--- src/rtl/zn_wlx_fsk_demod_ctrl.sv ---
// FSK bit-level receive controller: mark/space voting per bit window,
// sync-word hunt, byte framing and carrier-loss timeout.
module zn_wlx_fsk_demod_ctrl #(
   parameter logic [15:0] PERIOD_SPLIT    = 16'd40,
   parameter logic [15:0] SAMPLES_PER_BIT = 16'd200,
   parameter logic [7:0]  SYNC_WORD       = 8'h7E,
   parameter logic [15:0] TIMEOUT         = 16'd2000
) (
   input  logic        sample_clk,
   input  logic        rst,
   input  logic        enable,
   input  logic [15:0] period_in,
   input  logic        period_valid,
   output logic [7:0]  byte_out,
   output logic        byte_valid,
   output logic        locked,
   output logic        carrier_lost
);

   typedef enum logic [1:0] {
      S_IDLE,
      S_HUNT,
      S_DATA
   } state_e;

   state_e      state_q, state_d;
   logic [15:0] bit_cnt_q, bit_cnt_d;
   logic [15:0] idle_q, idle_d;
   logic [7:0]  ones_q, ones_d;
   logic [7:0]  zeros_q, zeros_d;
   logic        prev_q, prev_d;
   logic [6:0]  sr_q, sr_d;
   logic [2:0]  bits_q, bits_d;
   logic [7:0]  byte_q, byte_d;
   logic        bv_q, bv_d;
   logic        lock_q, lock_d;
   logic        cl_q, cl_d;

   logic        cls;
   logic        win_end;
   logic        tmo;
   logic        realign;
   logic [7:0]  ones_v;
   logic [7:0]  zeros_v;
   logic        bit_v;
   logic [7:0]  word_v;

   assign cls     = period_in < PERIOD_SPLIT;
   assign win_end = bit_cnt_q == (SAMPLES_PER_BIT - 16'd1);
   assign tmo     = (idle_q == (TIMEOUT - 16'd1)) && !period_valid;
   assign realign = (state_q == S_HUNT) && period_valid
                    && (cls != prev_q);

   // Votes including this cycle's strobe, saturating at 255.
   always_comb begin
      ones_v  = ones_q;
      zeros_v = zeros_q;
      if (period_valid && cls && ones_q != 8'hFF)
         ones_v = ones_q + 8'd1;
      if (period_valid && !cls && zeros_q != 8'hFF)
         zeros_v = zeros_q + 8'd1;
   end

   assign bit_v  = ones_v > zeros_v;
   assign word_v = {sr_q, bit_v};

   always_comb begin
      state_d   = state_q;
      bit_cnt_d = bit_cnt_q;
      idle_d    = idle_q;
      ones_d    = ones_q;
      zeros_d   = zeros_q;
      prev_d    = prev_q;
      sr_d      = sr_q;
      bits_d    = bits_q;
      byte_d    = byte_q;
      bv_d      = 1'b0;
      lock_d    = lock_q;
      cl_d      = 1'b0;
      if (!enable) begin
         state_d   = S_IDLE;
         bit_cnt_d = '0;
         idle_d    = '0;
         ones_d    = '0;
         zeros_d   = '0;
         prev_d    = 1'b0;
         sr_d      = '0;
         bits_d    = '0;
         byte_d    = '0;
         lock_d    = 1'b0;
      end else begin
         unique case (state_q)
            S_IDLE: state_d = S_HUNT;
            S_HUNT, S_DATA: begin
               idle_d = period_valid ? 16'd0 : idle_q + 16'd1;
               if (period_valid)
                  prev_d = cls;
               if (tmo) begin
                  cl_d      = 1'b1;
                  lock_d    = 1'b0;
                  state_d   = S_HUNT;
                  idle_d    = '0;
                  bit_cnt_d = '0;
                  ones_d    = '0;
                  zeros_d   = '0;
                  sr_d      = '0;
                  bits_d    = '0;
               end else if (realign) begin
                  // Triggering strobe occupies slot 0 of the new window.
                  bit_cnt_d = 16'd1;
                  ones_d    = {7'd0, cls};
                  zeros_d   = {7'd0, !cls};
               end else if (win_end) begin
                  bit_cnt_d = '0;
                  ones_d    = '0;
                  zeros_d   = '0;
                  sr_d      = word_v[6:0];
                  if (state_q == S_HUNT) begin
                     if (word_v == SYNC_WORD) begin
                        lock_d  = 1'b1;
                        state_d = S_DATA;
                        bits_d  = '0;
                     end
                  end else if (bits_q == 3'd7) begin
                     byte_d = word_v;
                     bv_d   = 1'b1;
                     bits_d = '0;
                  end else begin
                     bits_d = bits_q + 3'd1;
                  end
               end else begin
                  bit_cnt_d = bit_cnt_q + 16'd1;
                  ones_d    = ones_v;
                  zeros_d   = zeros_v;
               end
            end
            default: state_d = S_IDLE;
         endcase
      end
   end

   always_ff @(posedge sample_clk) begin
      if (rst) begin
         state_q   <= S_IDLE;
         bit_cnt_q <= '0;
         idle_q    <= '0;
         ones_q    <= '0;
         zeros_q   <= '0;
         prev_q    <= 1'b0;
         sr_q      <= '0;
         bits_q    <= '0;
         byte_q    <= '0;
         bv_q      <= 1'b0;
         lock_q    <= 1'b0;
         cl_q      <= 1'b0;
      end else begin
         state_q   <= state_d;
         bit_cnt_q <= bit_cnt_d;
         idle_q    <= idle_d;
         ones_q    <= ones_d;
         zeros_q   <= zeros_d;
         prev_q    <= prev_d;
         sr_q      <= sr_d;
         bits_q    <= bits_d;
         byte_q    <= byte_d;
         bv_q      <= bv_d;
         lock_q    <= lock_d;
         cl_q      <= cl_d;
      end
   end

   assign byte_out     = byte_q;
   assign byte_valid   = bv_q;
   assign locked       = lock_q;
   assign carrier_lost = cl_q;

endmodule

--- config.mk ---
export PLATFORM = asap7
export DESIGN_NAME = zn_wlx_fsk_demod_ctrl
export DESIGN_NICKNAME = d
export VERILOG_FILES = /design/src/rtl/zn_wlx_fsk_demod_ctrl.sv
export SDC_FILE = /design/constraint.sdc
export NUM_CORES = 1
export LEC_CHECK = 0
export ABC_AREA = 1
export BUFFER_PORTS_ARGS = -buffer_cell BUFx2_ASAP7_75t_R
export CORE_MARGIN = 1
export CORE_UTILIZATION = 37
export CORNER = WC
export CTS_CLUSTER_SIZE = 30
export DETAILED_ROUTE_END_ITERATION = 6
export SLEW_MARGIN = 10
export SYNTH_ARGS = -nofsm -noshare
export SYNTH_HDL_FRONTEND = slang
export SYNTH_SLANG_ARGS = --single-unit
export TNS_END_PERCENT = 50
--- constraint.sdc ---
# times in ps, capacitances in fF
create_clock -name sample_clk -period 699 [get_ports sample_clk]
set_input_delay 34.95 -clock sample_clk [delete_from_list [all_inputs] [get_ports sample_clk]]
set_output_delay 34.95 -clock sample_clk [all_outputs]
set_load 1 [all_outputs]
# Word level (Yosys, flattened, before mapping)
# Cells that the tools add are included.
# word_totals
rom_bits	0
word_cells	98
regBits	72
n_memories	0
inputBits	20
latch_bits	0
ram_bits	0
output_inout_bits	11
# classes
n_shift	0
bitwise_logic	6
n_addsub	5
n_eq_ne	15
n_reduce_logical	23
n_mul	0
order_cmp	2
div_mod_pow	0
mux	35
# op_table
cell	count
16-bit two-way mux	5
8-bit two-way mux	8
16-bit by 1-bit adder with 16-bit output, second input constant	2
7-bit two-way mux	3
3-bit two-way mux	6
8-bit by 1-bit adder with 8-bit output, second input constant	2
16-bit by 11-bit == test with 1-bit output, second input constant	1
16-bit by 8-bit == test with 1-bit output, second input constant	1
16-bit by 6-bit less-than comparator with 1-bit output, second input constant	1
8-bit inequality test, second input constant	2
3-bit inequality test, second input constant	4
2-bit two-way mux	5
8-bit by 7-bit == test with 1-bit output, second input constant	1
8-bit > comparator	1
4-bit AND reduction	2
1-bit logical AND	7
1-bit two-way mux	7
7-bit OR reduction	1
1-bit inverter	6
6-bit AND reduction	1
2-bit nonzero test	3
5-bit AND reduction	1
2-bit one-hot mux with 2 select lines	1
2-bit OR reduction	2
12 further kinds	13

# Depth between registers and ports, before layout
# Gate-level depths: netlist (run 1).
# logic_depth
depth_word	13
depth_mapped	19
ltp_nobuf	18

# Worst setup path before layout (run 1)
# No wires, ideal clock.
# synth_timing
path_kind	register to register
start	register ones_q[1]
end	register bits_q[0]
synth_period_minus_slack_ps	618.1
t_required_ps	669.2
setup_time_ps	29.8
path_buffers	0
path_slack_ps	80.9
path_stages_with_launch	19
t_arrival_ps	588.3
path_cell_list	DFFHQNx1 NOR2x2 NAND3x2 INVx3 NAND2x2 INVx5 OAI21x1 OAI21x1 INVx1 NAND2x1 NAND2x1 NOR2x1 NAND2x2 NOR2x1 AOI21x1 OAI21x1 OAI21x1 NOR2x1 NOR2x2
# synth_between
elab_chain_len	7
word_cells_on_any_way	8
classes_between	1 x add/sub; 1 x order compare; 3 x eq/ne; 1 x mux; 2 x reduce/logical
# synth_lines
item	line_no	rtl
from (decl)	29	logic [7:0] ones_q, ones_d;
from (signal assigned)	160	ones_q <= ones_d;
branches (longest 2 deep; another with 8-bit by 1-bit adder with 8-bit output)	n/a	
8-bit two-way mux (*)	58	if (period_valid && cls && ones_q != 8'hFF)
8-bit > comparator (*)	64	assign bit_v = ones_v > zeros_v;
8-bit by 7-bit == test with 1-bit output (*)	119	if (word_v == SYNC_WORD) begin
3-bit by 2-bit inequality test with 1-bit output (no source line) (*)	n/a	
4-bit AND reduction (no source line) (*)	n/a	
to (signal assigned)	164	bits_q <= bits_d;
to (decl)	33	logic [2:0] bits_q, bits_d;
# Every way passes the cells marked *.
# A chain may end at the register's enable or synchronous reset.

# Worst setup path in the final report (run 1)
# layout_timing
start	register ones_q[2]
end	register bits_q[0]
# Same word-level chain as after synthesis.

==> results of run 1 <==
what timing repair did:
action	in CTS	in global routing
endpoints found under the hold margin	0	0
endpoints found under the setup margin	0	2
setup buffers	0	2
cells by family after synthesis:
group	count (synthesis)	share of synthesized area [%]
buffers and inverters	142	10.1
AO/OA/AOI/OAI	138	21.0
flip-flops	72	28.6
XOR/XNOR	20	4.37
AND/OR/NAND/NOR	267	35.9
through the flow:
step	hold WS (ps)	total power, mW	util [%]	instances	cell area, µm²
after floorplan	84.4	0.112	-	639	73.4
after global placement	87.3	0.115	39.9	756	77.2
after detailed placement	88.7	0.115	39.9	756	77.2
after CTS	44.1	0.176	40.8	772	78.8
after global routing	43.1	0.179	40.9	774	79.0
final	46.3	0.174	40.9	774	79.0
layout make-up:
cell class / count / area, µm²
fill: 985 / 114
multi-input combinational: 425 / 45.0
sequential: 72 / 21.0
inverter: 116 / 5.21
timing repair buffer: 43 / 3.21
tap: 102 / 2.97
clock buffer: 12 / 1.31
clock inverter: 4 / 0.321
state kept, by name, summed over array words and instances (netlist names), 2 cells and up:
name and count:
bit_cnt_q 16, state_q 2, idle_q 16, byte_out 8
sr_q 7, ones_q 8, bits_q 3, zeros_q 8
layout by cell type, fill, tap and decap left out, drive strengths merged:
master  synthesis  final
OAI21          36     36
AND3           46     46
AO32           10     10
AOI21          24     24
XOR2           20     20
NAND2          68     68
BUF            26     55
OR3             9      9
AO21           27     27
OA211           9      9
AND2           41     41
AOI221          1      1
NOR3            8      8
NAND3          11     11
AO31            1      1
AOI211          5      5
AND4            5      5
AND5           10     10
DFFHQN         72     72
OR2             3      3
NOR2           66     66
OA21           25     25
INV           116    120
worst paths after layout:
kind	cells after the start	from	endpoint	slack [ps]
max reg2reg	18	ones_q[2]$_SDFFE_PP0P_	bits_q[0]$_SDFFE_PP0P_	37
max	18	ones_q[2]$_SDFFE_PP0P_	bits_q[0]$_SDFFE_PP0P_	37
min	3	enable	sr_q[0]$_SDFFE_PP0P_	46
min reg2reg	1	bit_cnt_q[7]$_SDFFE_PP0P_	bit_cnt_q[7]$_SDFFE_PP0P_	89
power breakdown:
part / switching, mW / internal (mW) / leakage (nW)
clock network: 0.0354 / 0.0280 / 26.9
registers: 0.000246 / 0.0958 / 181
logic: 0.00889 / 0.00479 / 830
total: 0.0445 / 0.129 / 1040
critical path, stage by stage (launching register included):
cell and delay (ps):
DFFHQNx1 98, NOR2x1 43, NAND3x2 40, INVx3 20, NAND2x2 37, INVx5 36
OAI21x1 29, OAI21x1 40, INVx1 28, NAND2x1 21, NAND2x1 24, NOR2x1 24
NAND2x2 26, NOR2x1 20, AOI21x1 32, OAI21x1 21, OAI21x1 36, NOR2x1 39
NOR2x2 19
routing by layer:
| metal | vias to the layer above | part of all wire [%] | GRT usage, % |
|---|---|---|---|
| M1 | 2121 | - | - |
| M2 | 2749 | 40 | 14.1 |
| M3 | 131 | 52 | 14.0 |
| M6 | 0 | 0 | 0 |
| M7 | - | 0 | 0 |
| M4 | 43 | 4.2 | 1.43 |
| M5 | 0 | 3.6 | 2.24 |
==> results.toml, run 1 <==
[synthesis]
synth_cell_types = 31
yosys_register_bits = 72
synth-seq-area-share_pct = 28.6
async_flop_share_pct = 0
syn_inst = 639
synth_area_leaders = "DFFHQNx1, NAND2x1, NOR2x1"
yosys.area.top_type_share_pct = 28.6
synth_nets = 659
synth_flop_cell = "DFFHQNx1"
synth_area_um2 = 73.4
yosysWarningCount = 1
yosys.area.top_type = "DFFHQNx1"
syn_area_per_cell_um2 = 0.115
synth_common_cells = "INVx1, DFFHQNx1, NAND2x1, NOR2x1, AND3x1"
synth.most_common_cell = "INVx1"

[detailed_routing]
ant_nets = 0
firstDrtPassIters = 3
drtIter0Drc = 83
wl_m2_um = 548
m4_length_um = 58
vias = 5044
routed_wl_um = 1370
vias_per_cell = 6.52
wl_per_cell_um = 1.78
drc = 0
dr_wl_m3_um = 718

[job]
cap_viol_max_count = 0

[setup_path]
critPathMaxFanout = 10
required_ps = 771
startpoint_type = "register"
worstPathArrival_ps = 733
crit_type = "reg -> reg"
end_kind = "register"

[finish]
insertedDiodeCount = 0
area_delta_synth_final_pct = 7.65
nNetsFinal = 687
layout-drive-gt1-share_pct = 27.1

[clock_tree]
root_buffer = "BUFx4"
clock_sinks = 72
cts_resized = 0
hold_buffers = 0
htree_levels = 3
cts_made_buffers = 9
clock_latency_ps = 93
cts_tree = "built"
clkTransAtPathRegs_ps = 36
cts_buffer_depth = 2

[sta]
period_minus_slack_ps = 662
finalMaxSlewViolations = 0
fin_ws_ps = 37.4
rsz0062_at_grt = "no"
fin_setup_tns_ps = 0
slew_headroom_pct = 54.9
hold_viol = 0
tightestPinTransition_ps = 144
fmax_ghz = 1.51
fin_crit_sh_pct = 94.7
clock_skew_ps = 5.92
setup_viol = 0

[status]
outcome = "completed"

[power]
p_leak_nw = 1040
power_density_nw_per_um2 = 2200
peakVddDrop_v = 0.000721

[global_routing]
grt_first_pass_wirelength_um = 2260
grt_pass1_vias = 4961
track_usage_pct = 6.59
grt_max_degree = 22
grt_overflow = 0

[floorplanning]
core_um2 = 193
start_util_pct = 38.0
dieArea_um2 = 259
ioPinCount = 31
die_w_um = 16.1
placementRows = 51
die_y_um = 16.1

[place]
place_hpwl_um = 1060
numPortBuffers = 27
gp_congestion = 0.548
dpl_worst_slack_ps = 33.3

[worst_hold_path]
hp-class = "in -> reg"
Power figures use the tool's default switching activity.
==> run 2, diff against run 1 <==
--- a/config.mk
+++ b/config.mk
@@ -12,6 +12,7 @@
 export CORNER = WC
 export CTS_CLUSTER_SIZE = 30
 export DETAILED_ROUTE_END_ITERATION = 6
+export MAX_ROUTING_LAYER = M5
 export SLEW_MARGIN = 10
 export SYNTH_ARGS = -nofsm -noshare
 export SYNTH_HDL_FRONTEND = slang
==> results.toml, run 2 (same netlist as run 1, synthesis figures left out) <==
[place]
gp_congestion = 0.584
placed_area_um2 = 77.2
numPortBuffers = 27
place_hpwl_um = 1060
dpl_worst_slack_ps = 34.7

[sta]
setup_viol = 0
period_minus_slack_ps = 660
clock_skew_ps = 6.66
tightestPinTransition_ps = 141
fin_setup_tns_ps = 0
finalMaxSlewViolations = 0
fmax_ghz = 1.51
hold_viol = 0
fin_crit_sh_pct = 94.4
slew_headroom_pct = 56.1
fin_ws_ps = 38.9
rsz0062_at_grt = "no"

[finish]
final_cell_mix = "INVx1, DFFHQNx1, NAND2x1"
layout-drive-gt1-share_pct = 27.1
design_area_um2 = 79.5
nNetsFinal = 687
reg_top3 = "bit_cnt_q (16), idle_q (16)"
final_common_cell = "INVx1"
insertedDiodeCount = 0
area_delta_synth_final_pct = 8.32
fin_util_pct = 41.1

[floorplanning]
start_util_pct = 38.0
die_y_um = 16.1
ioPinCount = 31
core_um2 = 193
die_w_um = 16.1
dieArea_um2 = 259
placementRows = 51

[setup_path]
critPathMaxFanout = 10
required_ps = 772
path_cells = "NOR2x1, NAND3x2, INVx3, NAND2x2, INVx5, OAI21x1, OAI21x1, INVx1, NAND2x1, NAND2x1, NOR2x1, NAND2x2, NOR2x1, AOI21x1, OAI21x1, OAI21x1, NOR2x1, NOR2x2"
worstPathArrival_ps = 733
cp_slowest_cell = "DFFHQNx1"
crit_type = "reg -> reg"
critPathMaxStageDelay_ps = 97
end_kind = "register"
startpoint_type = "register"

[job]
cap_viol_max_count = 0

[global_routing]
grt_pass1_vias = 4911
grt_first_pass_wirelength_um = 2260
track_usage_pct = 8.62
grt_max_degree = 22
grt_overflow = 0

[worst_hold_path]
hp-class = "in -> reg"

[clock_tree]
clock_sinks = 72
cts_made_buffers = 9
cts_resized = 0
clkTransAtPathRegs_ps = 36
cts_buffer_depth = 2
clock_latency_ps = 95
cts_tree = "built"
root_buffer = "BUFx4"
htree_levels = 3

[power]
p_leak_nw = 1050
p_int_uw = 143
sw_frac_of_total_pct = 23.9
power_uw = 190
power_density_nw_per_um2 = 2390
seq_power_share_pct = 50.6
power_frac_clock_pct = 41.7
power.switching_uw = 45.4
combPwrFrac_pct = 7.6
peakVddDrop_v = 0.000782

[detailed_routing]
vias_per_cell = 6.51
ant_nets = 0
routed_wl_um = 1380
vias = 5039
drc = 0
drtIter0Drc = 72
firstDrtPassIters = 3
wl_per_cell_um = 1.78

[status]
outcome = "completed"
[run 2: cell types whose count changed in the layout (fill, tap and decap cells not counted)]
| cell | delta |
|---|---|
| BUFx24 | +1 |
| INVx3 | -2 |
| BUFx10 | +1 |
[run 2: worst max-delay path: cells and delay by family (launching register included)]
kind | cells | cell delay (ps)
AND/OR/NAND/NOR | 10 | 293
flip-flops | 1 | 97
buffers and inverters | 3 | 85
AO/OA/AOI/OAI | 5 | 158
[run 2: cell type report]
type                    count  area (µm²)
clock buffers              14        1.95
clock inverters             2       0.175
flip-flops and latches     72        21.0
fillers                   949         114
multi-input cells         425        45.0
well taps                 102        2.97
inverters                 116        5.21
repair buffers             43        3.21
[run 2: routing by layer]
metal	wire [µm]	global-route usage [%]	part of all wire [%]
M3	699	13.8	51
M4	63	1.54	4.6
M7	0	-	0
M5	53	2.41	3.9
M6	0	-	0
M2	558	14.4	41
[run 2: path summary, 6_finish.rpt]
check / startpoint / end / slack [ps] / cells past startpoint
worst max register to register: ones_q[2]$_SDFFE_PP0P_ / bits_q[2]$_SDFFE_PP0P_ / 39 / 18
worst max-delay path: ones_q[2]$_SDFFE_PP0P_ / bits_q[2]$_SDFFE_PP0P_ / 39 / 18
worst min register to register: bit_cnt_q[7]$_SDFFE_PP0P_ / bit_cnt_q[7]$_SDFFE_PP0P_ / 87 / 1
worst min-delay path: enable / sr_q[0]$_SDFFE_PP0P_ / 42 / 3
[run 2: timing repair]
item                                    CTS  global route
hold buffers                              0             0
setup buffers                             0             2
endpoints found under the hold margin     0             0
endpoints found under the setup margin    0             2
[run 2: power by group through the flow]
stage	Sequential (mW)	Clock [mW]	Combinational, mW
3_5_place_dp	0.100	0	0.0146
2_1_floorplan	0.100	0	0.0114
4_1_cts	0.0961	0.0807	0.0146
6_report	0.0962	0.0793	0.0145
3_3_place_gp	0.100	0	0.0145
5_1_grt	0.0961	0.0835	0.0153
[run 2: metrics by stage]
step           hold slack, ps  cells
5_1_grt                  39.4    774
2_1_floorplan            84.4    639
3_3_place_gp             87.4    756
6_report                 42.2    774
3_5_place_dp             87.6    756
4_1_cts                  39.9    772
==> run 3, diff against run 2 <==
==> constraint.sdc (replaced) <==
# times in ps, capacitances in fF
create_clock -name sample_clk -period 554 [get_ports sample_clk]
set_input_delay 27.7 -clock sample_clk [delete_from_list [all_inputs] [get_ports sample_clk]]
set_output_delay 27.7 -clock sample_clk [all_outputs]
set_load 1 [all_outputs]
==> results.toml, run 3 (same netlist as run 1, synthesis figures left out) <==
[power]
power.switching_uw = 56.9
power_uw = 237
p_int_uw = 179
power_frac_clock_pct = 40.2
peakVddDrop_v = 0.00139
seq_power_share_pct = 51.2
combPwrFrac_pct = 8.6
p_leak_nw = 1170
sw_frac_of_total_pct = 24.0
power_density_nw_per_um2 = 2810

[worst_hold_path]
min_path_cells = 4
holdCritStartpoint = "enable"
min_to = "bits_q[2]$_SDFFE_PP0P_"
hp-class = "in -> reg"

[clock_tree]
cts_made_buffers = 9
clock_sinks = 72
clkTransAtPathRegs_ps = 35
htree_levels = 3
clock_latency_ps = 95
cts_buffer_depth = 2
cts_tree = "built"
root_buffer = "BUFx4"

[detailed_routing]
vias_per_cell = 6.36
wl_per_cell_um = 1.72
drtIter0Drc = 82
vias = 5322
routed_wl_um = 1440
ant_nets = 0
drc = 0
firstDrtPassIters = 3

[setup_path]
rr_endpoint = "bits_q[0]$_SDFFE_PP0P_"
cp_common_cell = "OAI21x1"
cp_slowest_cell = "DFFHQNx1"
end_kind = "register"
critPathMaxStageDelay_ps = 99
path_cells = "NOR2x2, NAND3x2, INVx3, NAND2x2, INVx5, OAI21x1, OAI21x1, INVx1, NAND2x1, NAND2x1, NOR2x1, NAND2x2, NOR2x1, AOI21x1, OAI21x1, OAI21x1, NOR2x1, NOR2x2"
required_ps = 626
ff2ff_setup_slack_ps = -63
startpoint_type = "register"
crit_type = "reg -> reg"
critPathMaxFanout = 9
timing.rr.start = "ones_q[0]$_SDFFE_PP0P_"
worstPathArrival_ps = 689
worst_r2r_path_depth = 18

[status]
outcome = "finished, violations left"
violations = "setup timing"

[floorplanning]
ioPinCount = 31
die_y_um = 16.1
die_w_um = 16.1
placementRows = 51
core_um2 = 193
dieArea_um2 = 259
start_util_pct = 38.0

[place]
dp.cells = 819
placed_area_um2 = 82.0
numPortBuffers = 27
place_hpwl_um = 1150
gp_congestion = 0.630
dpl_worst_slack_ps = -67.5

[global_routing]
grt_max_degree = 21
track_usage_pct = 9.03
busiest_layer = "M2"
grt_first_pass_wirelength_um = 2350
m2_usage_pct = 15.7
grt_use_m4_pct = 1.61
grt_overflow = 0
grt_pass1_vias = 5157
gr-usage-m3_pct = 14.1

[sta]
tightestPinTransition_ps = 136
hold_ws_ps = 38.8
finalMaxSlewViolations = 0
period_minus_slack_ps = 617
hold_viol = 0
clock_skew_ps = 6.75
rsz0062_at_grt = "yes"
fin_setup_tns_ps = -380
fin_ws_ps = -63.4
setup_viol = 8
slew_headroom_pct = 57.6
fmax_ghz = 1.62
fin_crit_sh_pct = 111

[job]
cap_viol_max_count = 0

[finish]
design_area_um2 = 84.3
final_common_cell = "INVx1"
final_cell_mix = "INVx1, BUFx2, DFFHQNx1"
seq_area_um2 = 21.0
fin_util_pct = 43.6
reg_top3 = "bit_cnt_q (16), idle_q (16)"
nFillCells = 1033
insertedDiodeCount = 0
instances_no_fill = 837
layout-drive-gt1-share_pct = 33.5
multi_input_area_um2 = 45.1
nNetsFinal = 750
area_delta_synth_final_pct = 14.9
## run 3: repair_timing
action / CTS / global route
setup buffers: 2 / 0
cloned: 0 / 0
pin swaps: 4 / 1
resized for setup: 1 / 2
hold buffers: 0 / 0
setup endpoints to repair: 8 / 9
## run 3: cell type report
cell class	instances	area share, %
inverters	116	6.17
clock buffers	14	2.20
multi-input cells	425	53.4
well taps	102	3.53
flip-flops and latches	72	24.9
repair buffers	106	9.56
clock inverters	2	0.207
## run 3: worst max-delay path by stage
stage                                start                      to  slack, ps  cells after the start
CTS                 ones_q[0]$_SDFFE_PP0P_  bits_q[0]$_SDFFE_PP0P_        -69                     18
global placement    ones_q[0]$_SDFFE_PP0P_  bits_q[2]$_SDFFE_PP0P_        -58                     16
global route        ones_q[0]$_SDFFE_PP0P_  bits_q[0]$_SDFFE_PP0P_        -92                     18
finish              ones_q[0]$_SDFFE_PP0P_  bits_q[0]$_SDFFE_PP0P_        -63                     18
floorplan           ones_q[1]$_SDFFE_PP0P_  bits_q[0]$_SDFFE_PP0P_        -64                     18
detailed placement  ones_q[0]$_SDFFE_PP0P_  bits_q[2]$_SDFFE_PP0P_        -68                     18
## run 3: routing by layer
metal  up-vias  wire length, µm
M5           0               50
M6           0                0
M2        2897              622
M1        2247                -
M7           -                0
M4          39               57
M3         139              709
## run 3: power groups by stage
| stage | Sequential, mW | Clock, mW | Combinational (mW) |
|---|---|---|---|
| after CTS | 0.121 | 0.0980 | 0.0205 |
| final | 0.121 | 0.0953 | 0.0204 |
| after floorplan | 0.126 | 0 | 0.0142 |
| after global placement | 0.126 | 0 | 0.0203 |
| after global routing | 0.121 | 0.102 | 0.0215 |
| after detailed placement | 0.126 | 0 | 0.0204 |
## run 3: worst max-delay path, delay by kind of cell, from the launching register on
kind | cells | cell delay [ps]
buffers and inverters | 3 | 73
AOI/OAI and AO/OA | 5 | 145
and+or+nand+nor | 10 | 274
DFF | 1 | 99
